$ cat config.mk
export PLATFORM = ihp-sg13g2
export DESIGN_NAME = multicycle_mips_controller
export DESIGN_NICKNAME = d
export VERILOG_FILES = /design/src/rtl/mips_ctrl_pkg.sv /design/src/rtl/multicycle_mips_controller_decode.sv /design/src/rtl/multicycle_mips_controller.sv
export SDC_FILE = /design/constraint.sdc
export NUM_CORES = 1
export LEC_CHECK = 0
export BUFFER_PORTS_ARGS = -buffer_cell sg13g2_buf_4
export CORE_ASPECT_RATIO = 0.7
export CORE_UTILIZATION = 50
export DETAILED_ROUTE_END_ITERATION = 7
export GPL_TIMING_DRIVEN = 0
export PLACE_DENSITY = 0.74
export SYNTH_ARGS = -nofsm -noshare
export SYNTH_HDL_FRONTEND = slang
export SYNTH_HIERARCHICAL = 1
export SYNTH_SLANG_ARGS = --single-unit
export TNS_END_PERCENT = 10
$ cat constraint.sdc
create_clock -name Clk -period 4.9 [get_ports Clk]
set_clock_uncertainty 0.15 [all_clocks]
set_input_delay 0.49 -clock Clk [delete_from_list [all_inputs] [get_ports Clk]]
set_output_delay 0.49 -clock Clk [all_outputs]
set_load 0.05 [all_outputs]
$ cat src/rtl/mips_ctrl_pkg.sv
// Shared constants, state encoding and decode/control bundles for the
// multi-cycle MIPS controller.
package mips_ctrl_pkg;

    // Primary opcodes understood by the controller
    localparam logic [5:0] OP_RTYPE  = 6'd0;
    localparam logic [5:0] OP_REGIMM = 6'd1;
    localparam logic [5:0] OP_J      = 6'd2;
    localparam logic [5:0] OP_BEQ    = 6'd4;
    localparam logic [5:0] OP_BNE    = 6'd5;
    localparam logic [5:0] OP_BGTZ   = 6'd7;
    localparam logic [5:0] OP_ADDI   = 6'd8;
    localparam logic [5:0] OP_ADDIU  = 6'd9;
    localparam logic [5:0] OP_ANDI   = 6'd12;
    localparam logic [5:0] OP_ORI    = 6'd13;
    localparam logic [5:0] OP_MUL    = 6'd28;
    localparam logic [5:0] OP_LW     = 6'd35;
    localparam logic [5:0] OP_SW     = 6'd43;

    // R-type function codes
    localparam logic [5:0] FN_SLL  = 6'h00;
    localparam logic [5:0] FN_ADD  = 6'h20;
    localparam logic [5:0] FN_ADDU = 6'h21;
    localparam logic [5:0] FN_SUB  = 6'h22;
    localparam logic [5:0] FN_AND  = 6'h24;
    localparam logic [5:0] FN_OR   = 6'h25;
    localparam logic [5:0] FN_NOR  = 6'h27;
    localparam logic [5:0] FN_SLT  = 6'h2A;

    // REGIMM rt selectors
    localparam logic [4:0] RT_BLTZ = 5'd0;
    localparam logic [4:0] RT_BGEZ = 5'd1;

    // ALU32Bit operation codes
    localparam logic [3:0] ALU_AND = 4'd0;
    localparam logic [3:0] ALU_OR  = 4'd1;
    localparam logic [3:0] ALU_ADD = 4'd2;
    localparam logic [3:0] ALU_NOR = 4'd3;
    localparam logic [3:0] ALU_SUB = 4'd6;
    localparam logic [3:0] ALU_SLT = 4'd7;
    localparam logic [3:0] ALU_MUL = 4'd9;
    localparam logic [3:0] ALU_SLL = 4'd10;
    localparam logic [3:0] ALU_GTZ = 4'd11;

    typedef enum logic [3:0] {
        ST_FETCH  = 4'd0,
        ST_DECODE = 4'd1,
        ST_EXEC   = 4'd2,
        ST_ADDR   = 4'd3,
        ST_MEM    = 4'd4,
        ST_WB     = 4'd5,
        ST_BRANCH = 4'd6,
        ST_JUMP   = 4'd7,
        ST_MUL    = 4'd8,
        ST_HALT   = 4'd9
    } state_e;

    typedef enum logic [2:0] {
        CLS_ALU     = 3'd0,
        CLS_LOAD    = 3'd1,
        CLS_STORE   = 3'd2,
        CLS_BRANCH  = 3'd3,
        CLS_JUMP    = 3'd4,
        CLS_MUL     = 3'd5,
        CLS_ILLEGAL = 3'd6
    } instr_class_e;

    // Everything the FSM needs to know about one instruction
    typedef struct packed {
        instr_class_e cls;
        logic [3:0]   alu_ctrl;
        logic         alu_a_src;
        logic [1:0]   alu_b_src;
        logic         ext_sign;
        logic         reg_dst;
        logic         rt_illegal;
    } dec_t;

    // Datapath control bundle
    typedef struct packed {
        logic       mem_read;
        logic       mem_write;
        logic       iord;
        logic       ir_write;
        logic       pc_write;
        logic [1:0] pc_source;
        logic       reg_write;
        logic       reg_dst;
        logic       mem_to_reg;
        logic       alu_a_src;
        logic [1:0] alu_b_src;
        logic [3:0] alu_ctrl;
        logic       ext_sign;
        logic       instr_done;
        logic       illegal;
        logic       error;
    } ctrl_t;

endpackage

$ cat src/rtl/multicycle_mips_controller_decode.sv
// Combinational instruction decoder: opcode/funct/rt -> instruction class
// and the ALU settings used by the EXEC, BRANCH and MUL states.
module mips_ctrl_decode
    import mips_ctrl_pkg::*;
(
    input  logic [5:0] i_opcode,
    input  logic [5:0] i_funct,
    input  logic [4:0] i_rt,
    output dec_t       o_dec
);

    dec_t w_dec;

    // Classify the instruction; anything not recognised stays CLS_ILLEGAL
    always_comb begin
        w_dec     = '0;
        w_dec.cls = CLS_ILLEGAL;
        case (i_opcode)
            OP_RTYPE: begin
                w_dec.cls       = CLS_ALU;
                w_dec.reg_dst   = 1'b1;
                w_dec.alu_b_src = 2'd0;
                case (i_funct)
                    FN_ADD, FN_ADDU: w_dec.alu_ctrl = ALU_ADD;
                    FN_SUB:          w_dec.alu_ctrl = ALU_SUB;
                    FN_AND:          w_dec.alu_ctrl = ALU_AND;
                    FN_OR:           w_dec.alu_ctrl = ALU_OR;
                    FN_NOR:          w_dec.alu_ctrl = ALU_NOR;
                    FN_SLT:          w_dec.alu_ctrl = ALU_SLT;
                    FN_SLL: begin
                        // A = rt; B = zero-extended immediate whose bits [10:6] carry shamt
                        w_dec.alu_ctrl  = ALU_SLL;
                        w_dec.alu_a_src = 1'b1;
                        w_dec.alu_b_src = 2'd1;
                    end
                    default: begin
                        w_dec.cls     = CLS_ILLEGAL;
                        w_dec.reg_dst = 1'b0;
                    end
                endcase
            end
            OP_ADDI: begin
                w_dec.cls       = CLS_ALU;
                w_dec.alu_ctrl  = ALU_ADD;
                w_dec.alu_b_src = 2'd1;
                w_dec.ext_sign  = 1'b1;
            end
            OP_ADDIU: begin
                w_dec.cls       = CLS_ALU;
                w_dec.alu_ctrl  = ALU_ADD;
                w_dec.alu_b_src = 2'd1;
            end
            OP_ANDI: begin
                w_dec.cls       = CLS_ALU;
                w_dec.alu_ctrl  = ALU_AND;
                w_dec.alu_b_src = 2'd1;
            end
            OP_ORI: begin
                w_dec.cls       = CLS_ALU;
                w_dec.alu_ctrl  = ALU_OR;
                w_dec.alu_b_src = 2'd1;
            end
            OP_LW: begin
                w_dec.cls       = CLS_LOAD;
                w_dec.alu_ctrl  = ALU_ADD;
                w_dec.alu_b_src = 2'd1;
                w_dec.ext_sign  = 1'b1;
            end
            OP_SW: begin
                w_dec.cls       = CLS_STORE;
                w_dec.alu_ctrl  = ALU_ADD;
                w_dec.alu_b_src = 2'd1;
                w_dec.ext_sign  = 1'b1;
            end
            OP_BEQ, OP_BNE: begin
                w_dec.cls      = CLS_BRANCH;
                w_dec.alu_ctrl = ALU_SUB;
            end
            OP_REGIMM: begin
                w_dec.cls        = CLS_BRANCH;
                w_dec.alu_ctrl   = ALU_SLT;
                w_dec.alu_b_src  = 2'd2;
                w_dec.rt_illegal = (i_rt != RT_BLTZ) && (i_rt != RT_BGEZ);
            end
            OP_BGTZ: begin
                w_dec.cls       = CLS_BRANCH;
                w_dec.alu_ctrl  = ALU_GTZ;
                w_dec.alu_b_src = 2'd2;
            end
            OP_J: begin
                w_dec.cls = CLS_JUMP;
            end
            OP_MUL: begin
                w_dec.cls      = CLS_MUL;
                w_dec.alu_ctrl = ALU_MUL;
                w_dec.reg_dst  = 1'b1;
            end
            default: begin
                w_dec.cls = CLS_ILLEGAL;
            end
        endcase
    end

    assign o_dec = w_dec;

endmodule

$ cat src/rtl/multicycle_mips_controller.sv
// Multi-cycle MIPS control FSM: sequences FETCH/DECODE/EXEC/MEM/WB over a
// single memory port with a MemReady handshake, a timeout watchdog and a
// fixed-length multiplier phase.
module multicycle_mips_controller
    import mips_ctrl_pkg::*;
#(
    parameter int MUL_CYCLES  = 4,
    parameter int MEM_TIMEOUT = 15
) (
    input  logic        Clk,
    input  logic        Reset,
    input  logic [31:0] Instruction,
    input  logic        Zero,
    input  logic        ALUResult0,
    input  logic        MemReady,
    output logic        MemRead,
    output logic        MemWrite,
    output logic        IorD,
    output logic        IRWrite,
    output logic        PCWrite,
    output logic [1:0]  PCSource,
    output logic        RegWrite,
    output logic        RegDst,
    output logic        MemtoReg,
    output logic        ALUASrc,
    output logic [1:0]  ALUBSrc,
    output logic [3:0]  ALUControl,
    output logic        ExtendSign,
    output logic        InstrDone,
    output logic        Illegal,
    output logic        Error
);

    // Counters only ever reach LIMIT-1, so log2(LIMIT) bits suffice
    localparam int WAIT_W = (MEM_TIMEOUT > 1) ? $clog2(MEM_TIMEOUT) : 1;
    localparam int MUL_W  = (MUL_CYCLES > 1) ? $clog2(MUL_CYCLES) : 1;

    state_e            r_state;
    state_e            w_next_state;
    logic [5:0]        r_opcode;
    logic [5:0]        r_funct;
    logic [4:0]        r_rt;
    logic [WAIT_W-1:0] r_wait;
    logic [MUL_W-1:0]  r_mul;
    logic              r_error;

    logic [5:0]        w_dec_opcode;
    logic [5:0]        w_dec_funct;
    logic [4:0]        w_dec_rt;
    dec_t              w_dec;
    logic              w_mem_wait;
    logic              w_timeout;
    logic              w_mul_last;
    logic              w_taken;
    ctrl_t             w_ctrl;
    ctrl_t             w_out;

    assign w_mem_wait = ((r_state == ST_FETCH) || (r_state == ST_MEM)) && !MemReady;
    assign w_timeout  = (r_wait == WAIT_W'(MEM_TIMEOUT - 1));
    assign w_mul_last = (r_mul == MUL_W'(MUL_CYCLES - 1));

    // In DECODE the IR is decoded live; afterwards the latched fields are used
    always_comb begin
        if (r_state == ST_DECODE) begin
            w_dec_opcode = Instruction[31:26];
            w_dec_funct  = Instruction[5:0];
            w_dec_rt     = Instruction[20:16];
        end else begin
            w_dec_opcode = r_opcode;
            w_dec_funct  = r_funct;
            w_dec_rt     = r_rt;
        end
    end

    mips_ctrl_decode u_decode (
        .i_opcode (w_dec_opcode),
        .i_funct  (w_dec_funct),
        .i_rt     (w_dec_rt),
        .o_dec    (w_dec)
    );

    // Branch condition for the instruction latched at DECODE
    always_comb begin
        case (r_opcode)
            OP_BEQ:    w_taken = Zero;
            OP_BNE:    w_taken = !Zero;
            OP_BGTZ:   w_taken = ALUResult0;
            OP_REGIMM: w_taken = (r_rt == RT_BGEZ) ? !ALUResult0 : ALUResult0;
            default:   w_taken = 1'b0;
        endcase
    end

    // State register
    always_ff @(posedge Clk) begin
        if (!Reset) begin
            r_state <= ST_FETCH;
        end else begin
            r_state <= w_next_state;
        end
    end

    // Latch instruction fields once, in DECODE
    always_ff @(posedge Clk) begin
        if (!Reset) begin
            r_opcode <= 6'd0;
            r_funct  <= 6'd0;
            r_rt     <= 5'd0;
        end else if (r_state == ST_DECODE) begin
            r_opcode <= Instruction[31:26];
            r_funct  <= Instruction[5:0];
            r_rt     <= Instruction[20:16];
        end
    end

    // Memory wait counter and sticky timeout flag
    always_ff @(posedge Clk) begin
        if (!Reset) begin
            r_wait  <= '0;
            r_error <= 1'b0;
        end else begin
            if (w_mem_wait && !w_timeout) begin
                r_wait <= r_wait + WAIT_W'(1);
            end else begin
                r_wait <= '0;
            end
            if (w_mem_wait && w_timeout) begin
                r_error <= 1'b1;
            end
        end
    end

    // Multiplier phase counter, restarted on every entry to MUL
    always_ff @(posedge Clk) begin
        if (!Reset) begin
            r_mul <= '0;
        end else if ((r_state == ST_MUL) && !w_mul_last) begin
            r_mul <= r_mul + MUL_W'(1);
        end else begin
            r_mul <= '0;
        end
    end

    // Next-state and per-state control decode
    always_comb begin
        w_next_state = r_state;
        w_ctrl       = '0;
        case (r_state)
            ST_FETCH: begin
                w_ctrl.mem_read = 1'b1;
                if (MemReady) begin
                    w_ctrl.ir_write  = 1'b1;
                    w_ctrl.pc_write  = 1'b1;
                    w_ctrl.pc_source = 2'd0;
                    w_next_state     = ST_DECODE;
                end else if (w_timeout) begin
                    w_next_state = ST_HALT;
                end else begin
                    w_next_state = ST_FETCH;
                end
            end
            ST_DECODE: begin
                if (Instruction == 32'd0) begin
                    w_ctrl.instr_done = 1'b1;
                    w_next_state      = ST_FETCH;
                end else begin
                    case (w_dec.cls)
                        CLS_ALU:              w_next_state = ST_EXEC;
                        CLS_LOAD, CLS_STORE:  w_next_state = ST_ADDR;
                        CLS_BRANCH:           w_next_state = ST_BRANCH;
                        CLS_JUMP:             w_next_state = ST_JUMP;
                        CLS_MUL:              w_next_state = ST_MUL;
                        default: begin
                            w_ctrl.illegal    = 1'b1;
                            w_ctrl.instr_done = 1'b1;
                            w_next_state      = ST_FETCH;
                        end
                    endcase
                end
            end
            ST_EXEC: begin
                w_ctrl.alu_ctrl  = w_dec.alu_ctrl;
                w_ctrl.alu_a_src = w_dec.alu_a_src;
                w_ctrl.alu_b_src = w_dec.alu_b_src;
                w_ctrl.ext_sign  = w_dec.ext_sign;
                w_next_state     = ST_WB;
            end
            ST_ADDR: begin
                w_ctrl.alu_ctrl  = ALU_ADD;
                w_ctrl.alu_b_src = 2'd1;
                w_ctrl.ext_sign  = 1'b1;
                w_next_state     = ST_MEM;
            end
            ST_MEM: begin
                w_ctrl.iord      = 1'b1;
                w_ctrl.mem_read  = (w_dec.cls == CLS_LOAD);
                w_ctrl.mem_write = (w_dec.cls != CLS_LOAD);
                if (MemReady) begin
                    if (w_dec.cls == CLS_LOAD) begin
                        w_next_state = ST_WB;
                    end else begin
                        w_ctrl.instr_done = 1'b1;
                        w_next_state      = ST_FETCH;
                    end
                end else if (w_timeout) begin
                    w_next_state = ST_HALT;
                end else begin
                    w_next_state = ST_MEM;
                end
            end
            ST_WB: begin
                w_ctrl.reg_write  = 1'b1;
                w_ctrl.reg_dst    = w_dec.reg_dst;
                w_ctrl.mem_to_reg = (w_dec.cls == CLS_LOAD);
                w_ctrl.instr_done = 1'b1;
                w_next_state      = ST_FETCH;
            end
            ST_BRANCH: begin
                w_ctrl.alu_ctrl   = w_dec.alu_ctrl;
                w_ctrl.alu_b_src  = w_dec.alu_b_src;
                w_ctrl.pc_source  = 2'd1;
                w_ctrl.instr_done = 1'b1;
                if (w_dec.rt_illegal) begin
                    w_ctrl.illegal = 1'b1;
                end else begin
                    w_ctrl.pc_write = w_taken;
                end
                w_next_state = ST_FETCH;
            end
            ST_JUMP: begin
                w_ctrl.pc_write   = 1'b1;
                w_ctrl.pc_source  = 2'd2;
                w_ctrl.instr_done = 1'b1;
                w_next_state      = ST_FETCH;
            end
            ST_MUL: begin
                w_ctrl.alu_ctrl = w_dec.alu_ctrl;
                if (w_mul_last) begin
                    w_next_state = ST_WB;
                end else begin
                    w_next_state = ST_MUL;
                end
            end
            ST_HALT: begin
                w_next_state = ST_HALT;
            end
            default: begin
                w_next_state = ST_FETCH;
            end
        endcase
    end

    // Hold every output low while reset is asserted; Error comes from the sticky flag
    always_comb begin
        if (!Reset) begin
            w_out = '0;
        end else begin
            w_out       = w_ctrl;
            w_out.error = r_error;
        end
    end

    assign MemRead    = w_out.mem_read;
    assign MemWrite   = w_out.mem_write;
    assign IorD       = w_out.iord;
    assign IRWrite    = w_out.ir_write;
    assign PCWrite    = w_out.pc_write;
    assign PCSource   = w_out.pc_source;
    assign RegWrite   = w_out.reg_write;
    assign RegDst     = w_out.reg_dst;
    assign MemtoReg   = w_out.mem_to_reg;
    assign ALUASrc    = w_out.alu_a_src;
    assign ALUBSrc    = w_out.alu_b_src;
    assign ALUControl = w_out.alu_ctrl;
    assign ExtendSign = w_out.ext_sign;
    assign InstrDone  = w_out.instr_done;
    assign Illegal    = w_out.illegal;
    assign Error      = w_out.error;

endmodule

# Word level (Yosys, flattened, before mapping)
# Cells that the tools add are included.
# op_classes
reduce_logical	33
mux	45
eq_ne	42
add_sub_neg	2
# op_table
op	n
one-hot mux 4 bit (7 select lines)	2
equality test 6 bit (second input constant)	9
equality test 6 x 3 -> 1 bit (second input constant)	6
logical NOT 32 bit	1
2-to-1 mux 4 bit	7
equality test 6 x 4 -> 1 bit (second input constant)	4
one-hot mux 4 bit (6 select lines)	1
2-to-1 mux 21 bit	1
one-hot mux 3 bit (7 select lines)	1
one-hot mux 4 bit (5 select lines)	1
equality test 4 x 3 -> 1 bit (second input constant)	4
2-to-1 mux 1 bit	13
equality test 4 bit (second input constant)	3
equality test 6 x 1 -> 1 bit (second input constant)	2
logical NOT 6 bit	2
2-to-1 mux 3 bit	4
2-to-1 mux 6 bit	2
OR reduction 4 bit	3
OR reduction 6 bit	2
OR reduction 2 bit	5
one-hot mux 3 bit (3 select lines)	1
OR reduction 3 bit	3
equality test 4 x 2 -> 1 bit (second input constant)	2
one-hot mux 1 bit (2 select lines)	4
other kinds (27)	39
# totals
output_inout_bits	21
word_cells	129
reg_bits	28

# Logic depth before layout (Yosys ltp)
# Gate-level depths: netlist (run 1).
# logic_depth
ltp_word	12
mapped_depth	15

# By module
# Netlist (run 1), hierarchy kept.
# by_module_without_submodules
module	area_each_um2	cells_per_inst	instances
multicycle_mips_controller	3271.1	209	1
mips_ctrl_decode	961.6	98	1

# Least setup slack after synthesis (run 1)
# OpenSTA, ideal clock, no wires.
# synth_path
path_kind	register -> output
startpoint	reg r_state[1]
endpoint	out MemtoReg
stages_incl_launch_ff	13
path_slack_ps	2024
t_arrival_ps	2236
t_required_ps	4260
path_buffers	3
path_cell_list	dfrbpq_1 buf_8 nand2b_2 nor3_2 buf_8 mux2_1 buf_1 nor2b_1 a21o_1 a21oi_1 o21ai_1 nand2b_1 nor4_1
# synth_lines
item	line	text
start: declaration	multicycle_mips_controller.sv:38	state_e r_state;
start signal: assignment	multicycle_mips_controller.sv:98	r_state <= w_next_state;
end: declaration	multicycle_mips_controller.sv:24	output logic MemtoReg,

==> results of run 1 <==
[how the worst max path moves through the flow]
stage          depth (start not counted)   endpoint  slack (ns)
2_1_floorplan                         12   MemtoReg        2.02
3_3_place_gp                          15  InstrDone        1.93
3_5_place_dp                          18  InstrDone        1.41
4_1_cts                               18  InstrDone        1.17
5_1_grt                               18  InstrDone        0.87
6_report                              18  InstrDone        1.13
[stage by stage]
step / worst slack [ns] / hold WS [ns] / cells / total power (W)
finish: 1.13 / 0.150 / 409 / 0.00117
global route: 0.873 / 0.179 / 409 / 0.00125
CTS: 1.17 / 0.151 / 409 / 0.00116
detailed placement: 1.41 / 0.137 / 404 / 0.00107
global placement: 1.93 / 0.128 / 390 / 0.00105
floorplan: 2.02 / 0.115 / 334 / 0.000907
[cell usage in the layout, fill, tap and decap left out, types with 16 or more instances in the layout]
cell type	instances
nor2_1	25
a21oi_1	16
inv_1	19
and2_1	31
dfrbpq_1	28
buf_1	18
buf_4	61
mux2_1	16
tiehi	28
o21ai_1	26
[per-layer routing]
layer,vias to the layer above,GRT usage,share of wire
Metal1,1271,-,-
Metal2,1073,0.209,0.48
Metal5,-,0,0
Metal4,0,0.00322,0.043
Metal3,85,0.139,0.47
[state kept, by name (all words and copies together) (netlist names)]
register  flops
r_funct       6
r_opcode      6
r_rt          5
r_state       4
r_wait        4
r_mul         2
r_error       1
[Yosys cell counts (all sizes together)]
| master | count |
|---|---|
| tiehi | 1 |
| or2 | 8 |
| nor4 | 16 |
| a22oi | 8 |
| or3 | 4 |
| nor3 | 9 |
| nor2 | 25 |
| or4 | 1 |
| a21oi | 16 |
| nand3 | 15 |
| buf | 15 |
| inv | 19 |
| and2 | 31 |
| mux2 | 18 |
| xor2 | 1 |
| a21o | 11 |
| xnor2 | 2 |
| nand2 | 14 |
| nand4 | 3 |
| a221oi | 1 |
| and4 | 3 |
| dfrbpq | 28 |
| o21ai | 26 |
| nand2b | 10 |
| nor2b | 14 |
| and3 | 3 |
| nand3b | 5 |
[worst min-delay path: cells and delay by family, from the launching register on]
kind / cells / cell delay [ns]
flip-flops: 1 / 0.18
AO/OA/AOI/OAI: 1 / 0.04
AND/OR/NAND/NOR: 1 / 0.05
[logic make-up (layout without fill, tap and decap cells)]
group,after synthesis,in the layout,synth area share
simple gates,161,161,0.364
compound gates,62,62,0.147
buf+inv,34,109,0.0754
flops,28,28,0.324
mux,18,18,0.0780
xor+xnor,3,3,0.0103
other cells,1,28,0.00171
[area by class of cell]
| class | count | area share |
|---|---|---|
| Clock buffer | 5 | 0.0134 |
| Multi-Input combinational cell | 244 | 0.468 |
| Tie cell | 28 | 0.0375 |
| Inverter | 19 | 0.0191 |
| Buffer | 15 | 0.0399 |
| Sequential cell | 28 | 0.253 |
| Timing Repair Buffer | 70 | 0.169 |
[where the power goes]
group          internal (W)  switching (W)   total, W
registers          0.000366      0.0000136   0.000379
logic              0.000315       0.000390   0.000706
clock network     0.0000379      0.0000503  0.0000883
==> results.toml, run 1 <==
[run_status]
status = "complete, no violations"

[sta]
hold_viol = 0
slew_headroom = 0.880
drv_fanout = 0
report.final.slew_viol_count = 0
period_share = 0.769
rsz0062_at_grt = "no"
max_freq_mhz = 265
tns_ns = 0
fin_crit_ns = 3.77
worst_slew_pin_slew_ns = 0.302
setup_viol = 0

[finish]
fin_area_um2 = 5420
area_delta_synth_final_pct = 27.9
fin_util = 0.689
n_antenna_cell = 0
seqCellArea_um2 = 1370
drive_above_1_share = 0.208
fillers = 388
multi_input_area_um2 = 2530
final_nets = 448

[synthesis]
synth_seq_area_share = 0.324
syn_area_per_cell_um2 = 13.8
yosys_warnings = 4
syn_inst = 307
yosysTopAreaCellShare = 0.324
synth.distinct_cells = 37
synthTopCellsByArea = "dfrbpq_1 (32%), mux2_1 (6.9%), and2_1 (6.6%), o21ai_1 (5.6%), nor2_1 (4.3%)"
netlist_area_um2 = 4230
ys_ff_latch = 28
synth_top_area_cell = "dfrbpq_1"

[critical_path]
crit_chain = "buf_8, buf_1, nand2b_2, nor3_2, buf_8, buf_1, mux2_1, buf_2, buf_1, nor2b_1, a21o_1, a21oi_1, o21ai_1, nand2b_1, o21ai_1, a21oi_1, nand2b_1, buf_4"
arrival_ns = 3.13
path_class = "register to primary output"
r2r_start = "r_state[0]$_SDFF_PN0_"
cp_common_cell = "buf_1"
cp-end-kind = "primary output"
crit_buf_inv = 7
required_ns = 4.26
crit_start = "r_state[0]$_SDFF_PN0_"
start_kind = "register"
cp_slowest_cell = "o21ai_1"
r2r_slack_ns = 1.73
critical-path-top-delay-family = "buffers and inverters"
r2r_cells = 18
slowest_delay_ns = 0.27
r2r_end = "r_state[2]$_SDFF_PN0_"
cp_max_fo = 8

[clocking]
cts-buffers-inserted = 5
post-cts-setup-buffers = 0
clk_latency_ns = 0.20
clockBufferDepth = 2
clkTransAtPathRegs_ns = 0.06
cts_resized = 0
htreeDepth = 2
cts.sinks = 28
ctsRootBufferMaster = "buf_4"
cts_tree = "built"
postCtsHoldBufs = 0

[floorplanning]
start_util = 0.539
rows = 19
core-area_um2 = 7860
die-width_um = 145
chipHeight_um = 112
dieArea_um2 = 16200
ios = 58
tap_cells = 0

[power]
peakVddDrop_mv = 2.14
p_leak_nw = 190
power_density_nw_per_um2 = 217

[global_routing]
grtUsageTotal = 0.0850
overflow = 0
grt_pass1_vias = 2476
grt_start_max_net_pins = 9
antenna_found_initial = 0
grt_first_pass_wirelength_mm = 15.8

[worst_hold_path]
holdCritPathClass = "register to register"
holdPathEnd = "r_error$_SDFFE_PN0P_"
hold_depth = 2
hp-start = "r_error$_SDFFE_PN0P_"

[route]
first_pass_iters = 4
post-route-drc-count = 0
num_vias = 2429
wl_per_cell_um = 24.3
via_per_inst = 5.94
wl_mm = 9.94
metal3_length_mm = 4.69
wl_metal2_mm = 4.82
postRouteAntennaNets = 0
first_iter_violations = 200
wl_metal4_um = 427

[run]
cap_violations = 0

[place]
dp_hpwl_mm = 8.41
dpl_cell_area_um2 = 5340
port_buffers = 56
place.gp.congestion = 0.509
No activity file was read; power rests on OpenSTA's default activity.
==> run 2, diff against run 1 <==
PLACE_DENSITY = 0.77   (was 0.74)
clock period = 3.09 ns   (was 4.9 ns; I/O delays follow)
==> results.toml, run 2 (same netlist as run 1, synthesis figures left out) <==
[finish]
top_regs = "r_funct (6), r_opcode (6), r_rt (5)"
final_nets = 466
n_antenna_cell = 0
drive_above_1_share = 0.244
fin_area_um2 = 5630
fin_cells = 427
fin_util = 0.716
layout_commonest_cell = "buf_4"
area_delta_synth_final_pct = 33.0
mostFrequentLayoutCells = "buf_4 (65), and2_1 (31), dfrbpq_1 (28), tiehi (28)"

[clocking]
ctsRootBufferMaster = "buf_4"
cts-buffers-inserted = 5
cts.sinks = 28
clockBufferDepth = 2
cts_tree = "built"
htreeDepth = 2
clkTransAtPathRegs_ns = 0.06
clk_latency_ns = 0.20

[critical_path]
start_kind = "register"
arrival_ns = 2.53
cp_max_fo = 8
required_ns = 2.63
r2r_cells = 18
path_class = "register to primary output"
cp-end-kind = "primary output"
r2r_start = "r_state[0]$_SDFF_PN0_"
cp_slowest_cell = "dfrbpq_1"
crit_chain = "buf_8, buf_4, nand2b_2, nor3_2, buf_2, mux2_2, buf_8, buf_4, nand2b_2, nor3_2, a221oi_1, a21o_2, nand2b_1, o21ai_1, a21oi_1, nand2b_2, buf_8"
r2r_end = "r_state[2]$_SDFF_PN0_"
r2r_slack_ns = 0.44
slowest_delay_ns = 0.20

[sta]
setup_viol = 0
period_share = 0.967
max_freq_mhz = 335
drv_fanout = 0
hold_viol = 0
slew_headroom = 0.897
fin_crit_ns = 2.99
rsz0062_at_grt = "yes"
report.final.slew_viol_count = 0
worst_slew_pin_slew_ns = 0.259

[worst_hold_path]
hp-start = "MemReady"
holdCritPathClass = "input pin to register"
hold_depth = 2
holdPathEnd = "r_wait[1]$_SDFF_PN0_"

[global_routing]
grt_pass1_vias = 2546
overflow = 0
antenna_found_initial = 0
grt_start_max_net_pins = 9
grt_first_pass_wirelength_mm = 15.7
grtUsageTotal = 0.0851

[run]
cap_violations = 0

[route]
postRouteAntennaNets = 0
first_pass_iters = 4
first_iter_violations = 187
wl_metal4_um = 399
num_vias = 2486
wl_mm = 10.3
metal3_length_mm = 5.05
wl_per_cell_um = 24.1
routed.top_layer = "Metal4"
post-route-drc-count = 0
wl_metal2_mm = 4.83
via_per_inst = 5.82

[place]
dpl_cell_area_um2 = 5340
port_buffers = 56
dp.cells = 404
dp_hpwl_mm = 8.34
place.gp.congestion = 0.511

[floorplanning]
tap_cells = 0
chipHeight_um = 112
dieArea_um2 = 16200
start_util = 0.539
die-width_um = 145
core-area_um2 = 7860
ios = 58
rows = 19

[power]
peakVddDrop_mv = 4.63
p_leak_nw = 178
power_density_nw_per_um2 = 352

[run_status]
status = "complete, no violations"
==> run 2: cell types whose count changed in the layout (fill, tap and decap cells not counted), moves of 2 or more <==
| cell | before | now |
|---|---|---|
| buf_1 | 18 | 26 |
| buf_2 | 5 | 10 |
| buf_4 | 61 | 65 |
| mux2_1 | 16 | 13 |
| mux2_2 | 2 | 5 |
| a21o_1 | 11 | 9 |
| a21o_2 | 0 | 2 |
==> run 2: worst max path at each step <==
| stage | start | end | slack, ns |
|---|---|---|---|
| final | r_state[0]$_SDFF_PN0_ | InstrDone | 0.10 |
| after global routing | r_state[0]$_SDFF_PN0_ | InstrDone | -0.03 |
| after CTS | r_state[0]$_SDFF_PN0_ | InstrDone | 0.03 |
| after detailed placement | r_state[0]$_SDFF_PN0_ | InstrDone | -0.17 |
| after global placement | r_state[1]$_SDFF_PN0_ | InstrDone | 0.31 |
| after floorplan | r_state[1]$_SDFF_PN0_ | MemtoReg | 0.39 |
==> run 2: layout make-up <==
class                      instances  area, um2
inverter                          19        103
tie                               28        203
fill                             390       2230
clock buffer                       5       72.6
multi-input combinational        244       2560
buffer                            15        216
sequential                        28       1370
timing repair buffer              88       1100
==> run 2: where the power goes <==
| part | switching, W | internal [W] |
|---|---|---|
| clock | 0.0000814 | 0.0000601 |
| sequential | 0.0000213 | 0.000580 |
| combinational | 0.000657 | 0.000580 |
==> run 2: repair_timing <==
item | in CTS | in global routing
gates resized for setup | 10 | 13
setup buffers | 6 | 12
setup endpoints to repair | 9 | 7
pin swaps | 3 | 5
hold buffers | 0 | 0
gates cloned | 0 | 0
==> run 2: per-layer routing <==
layer,GRT usage,up-vias
Metal5,0,-
Metal4,0.00146,0
Metal3,0.151,78
Metal2,0.194,1098
Metal1,-,1310
==> run 2: per-stage QoR <==
| step | hold slack [ns] | TNS [ns] | worst slack (ns) | total power, W |
|---|---|---|---|---|
| 6_report | 0.117 | 0 | 0.101 | 0.00198 |
| 5_1_grt | 0.110 | -0.0568 | -0.0272 | 0.00209 |
| 4_1_cts | 0.114 | 0 | 0.0284 | 0.00187 |
| 3_5_place_dp | 0.135 | -0.334 | -0.169 | 0.00170 |
| 3_3_place_gp | 0.127 | 0 | 0.306 | 0.00166 |
| 2_1_floorplan | 0.115 | 0 | 0.395 | 0.00144 |
==> run 2: worst max-delay path, delay by kind of cell, from the launching register on <==
| kind | cells | cell delay (ns) |
|---|---|---|
| buf+inv | 6 | 0.60 |
| mux | 1 | 0.20 |
| simple gates | 6 | 0.78 |
| flops | 1 | 0.20 |
| compound gates | 4 | 0.54 |
==> run 3, diff against run 2 <==
RECOVER_POWER = 50   (was not set)
==> results.toml, run 3 (same netlist as run 1, synthesis figures left out) <==
[finish]
final_nets = 466
top_regs = "r_funct (6), r_opcode (6), r_rt (5)"
fillers = 391
n_antenna_cell = 0
fin_util = 0.715
area_delta_synth_final_pct = 32.8
drive_above_1_share = 0.241
mostFrequentLayoutCells = "buf_4 (64), and2_1 (31), dfrbpq_1 (28), tiehi (28), buf_1 (27)"
layout_commonest_cell = "buf_4"

[worst_hold_path]
holdCritPathClass = "input pin to register"

[run_status]
status = "complete, no violations"

[clocking]
clkTransAtPathRegs_ns = 0.06
clk_latency_ns = 0.20
cts-buffers-inserted = 5
clockBufferDepth = 2
ctsRootBufferMaster = "buf_4"
htreeDepth = 2
cts_tree = "built"
cts.sinks = 28
postCtsHoldBufs = 0

[sta]
setup_viol = 0
fin_crit_ns = 2.99
hold_viol = 0
max_freq_mhz = 335
tns_ns = 0
report.final.slew_viol_count = 0
rsz0062_at_grt = "yes"
worst_slew_pin_slew_ns = 0.259
period_share = 0.967
slew_headroom = 0.897
layout_setup_ws_ns = 0.101
drv_fanout = 0

[route]
wl_mm = 10.3
first_pass_iters = 4
num_vias = 2486
first_iter_violations = 187
postRouteAntennaNets = 0
metal3_length_mm = 5.05
post-route-drc-count = 0
wl_metal2_mm = 4.84
via_per_inst = 5.82
wl_metal4_um = 399
wl_per_cell_um = 24.1

[global_routing]
grt_start_max_net_pins = 9
grt_busiest_layer = "Metal2"
metal3_usage = 0.151
antenna_found_initial = 0
grt_first_pass_wirelength_mm = 15.7
overflow = 0
grt_use_metal2 = 0.194
grt_use_metal4 = 0.00146
grt_pass1_vias = 2546
grtUsageTotal = 0.0851

[critical_path]
arrival_ns = 2.53
start_kind = "register"
cp_slowest_cell = "dfrbpq_1"
required_ns = 2.63
crit_chain = "buf_8, buf_4, nand2b_2, nor3_2, buf_2, mux2_2, buf_8, buf_4, nand2b_2, nor3_2, a221oi_1, a21o_2, nand2b_1, o21ai_1, a21oi_1, nand2b_2, buf_8"
cp-end-kind = "primary output"
slowest_delay_ns = 0.20
cp_max_fo = 8
path_class = "register to primary output"

[power]
power_w = 0.00198
peakVddDrop_mv = 4.63
p_leak_nw = 178
power_density_nw_per_um2 = 352

[floorplanning]
die-width_um = 145
dieArea_um2 = 16200
core-area_um2 = 7860
tap_cells = 0
rows = 19
ios = 58
start_util = 0.539
chipHeight_um = 112

[place]
port_buffers = 56
place.gp.congestion = 0.511
dp_hpwl_mm = 8.34
place_ws_ns = -0.169

[run]
cap_violations = 0
[run 3: changes by cell type in the layout (fill, tap and decap cells not counted)]
cell | previous run | this run
buf_1 | 26 | 27
buf_4 | 65 | 64
[run 3: area by class of cell]
type / instances / area (um2) / area share
sequential: 28 / 1370 / 0.244
inverter: 19 / 103 / 0.0184
multi-input combinational: 244 / 2560 / 0.456
tie: 28 / 203 / 0.0362
clock buffer: 5 / 72.6 / 0.0129
buffer: 15 / 216 / 0.0384
timing repair buffer: 88 / 1090 / 0.194
[run 3: worst paths after layout]
check / startpoint / end / slack (ns) / cells past startpoint
setup / recovery: r_state[0]$_SDFF_PN0_ / InstrDone / 0.10 / 17
hold / removal: MemReady / r_wait[1]$_SDFF_PN0_ / 0.12 / 2
setup reg to reg: r_state[0]$_SDFF_PN0_ / r_state[2]$_SDFF_PN0_ / 0.44 / 18
hold reg to reg: r_error$_SDFFE_PN0P_ / r_error$_SDFFE_PN0P_ / 0.14 / 2
[run 3: per-stage QoR]
step,instances,hold slack (ns),area (um2)
global route,427,0.110,5620
CTS,415,0.114,5480
finish,427,0.117,5620
global placement,390,0.127,5240
floorplan,334,0.115,4430
detailed placement,404,0.135,5340
[run 3: power breakdown]
group	internal (W)	switching, W
logic	0.000580	0.000656
registers	0.000580	0.0000213
clock network	0.0000601	0.0000814
[run 3: critical path: cells and delay by family (launching register included)]
family | cells | cell delay (ns)
buf+inv | 6 | 0.60
compound gates | 4 | 0.54
simple gates | 6 | 0.78
flops | 1 | 0.20
mux | 1 | 0.20
[run 3: metal layers]
| layer | part of all wire | up-vias |
|---|---|---|
| Metal1 | - | 1310 |
| Metal2 | 0.47 | 1098 |
| Metal3 | 0.49 | 78 |
| Metal4 | 0.039 | 0 |
| Metal5 | 0 | - |
[run 3: timing repair]
action                                 in CTS  in global routing
endpoints found under the hold margin       0                  0
setup endpoints to repair                   9                  7
setup buffers                               6                 12
gates resized for setup                    10                 13
pin swaps                                   3                  5
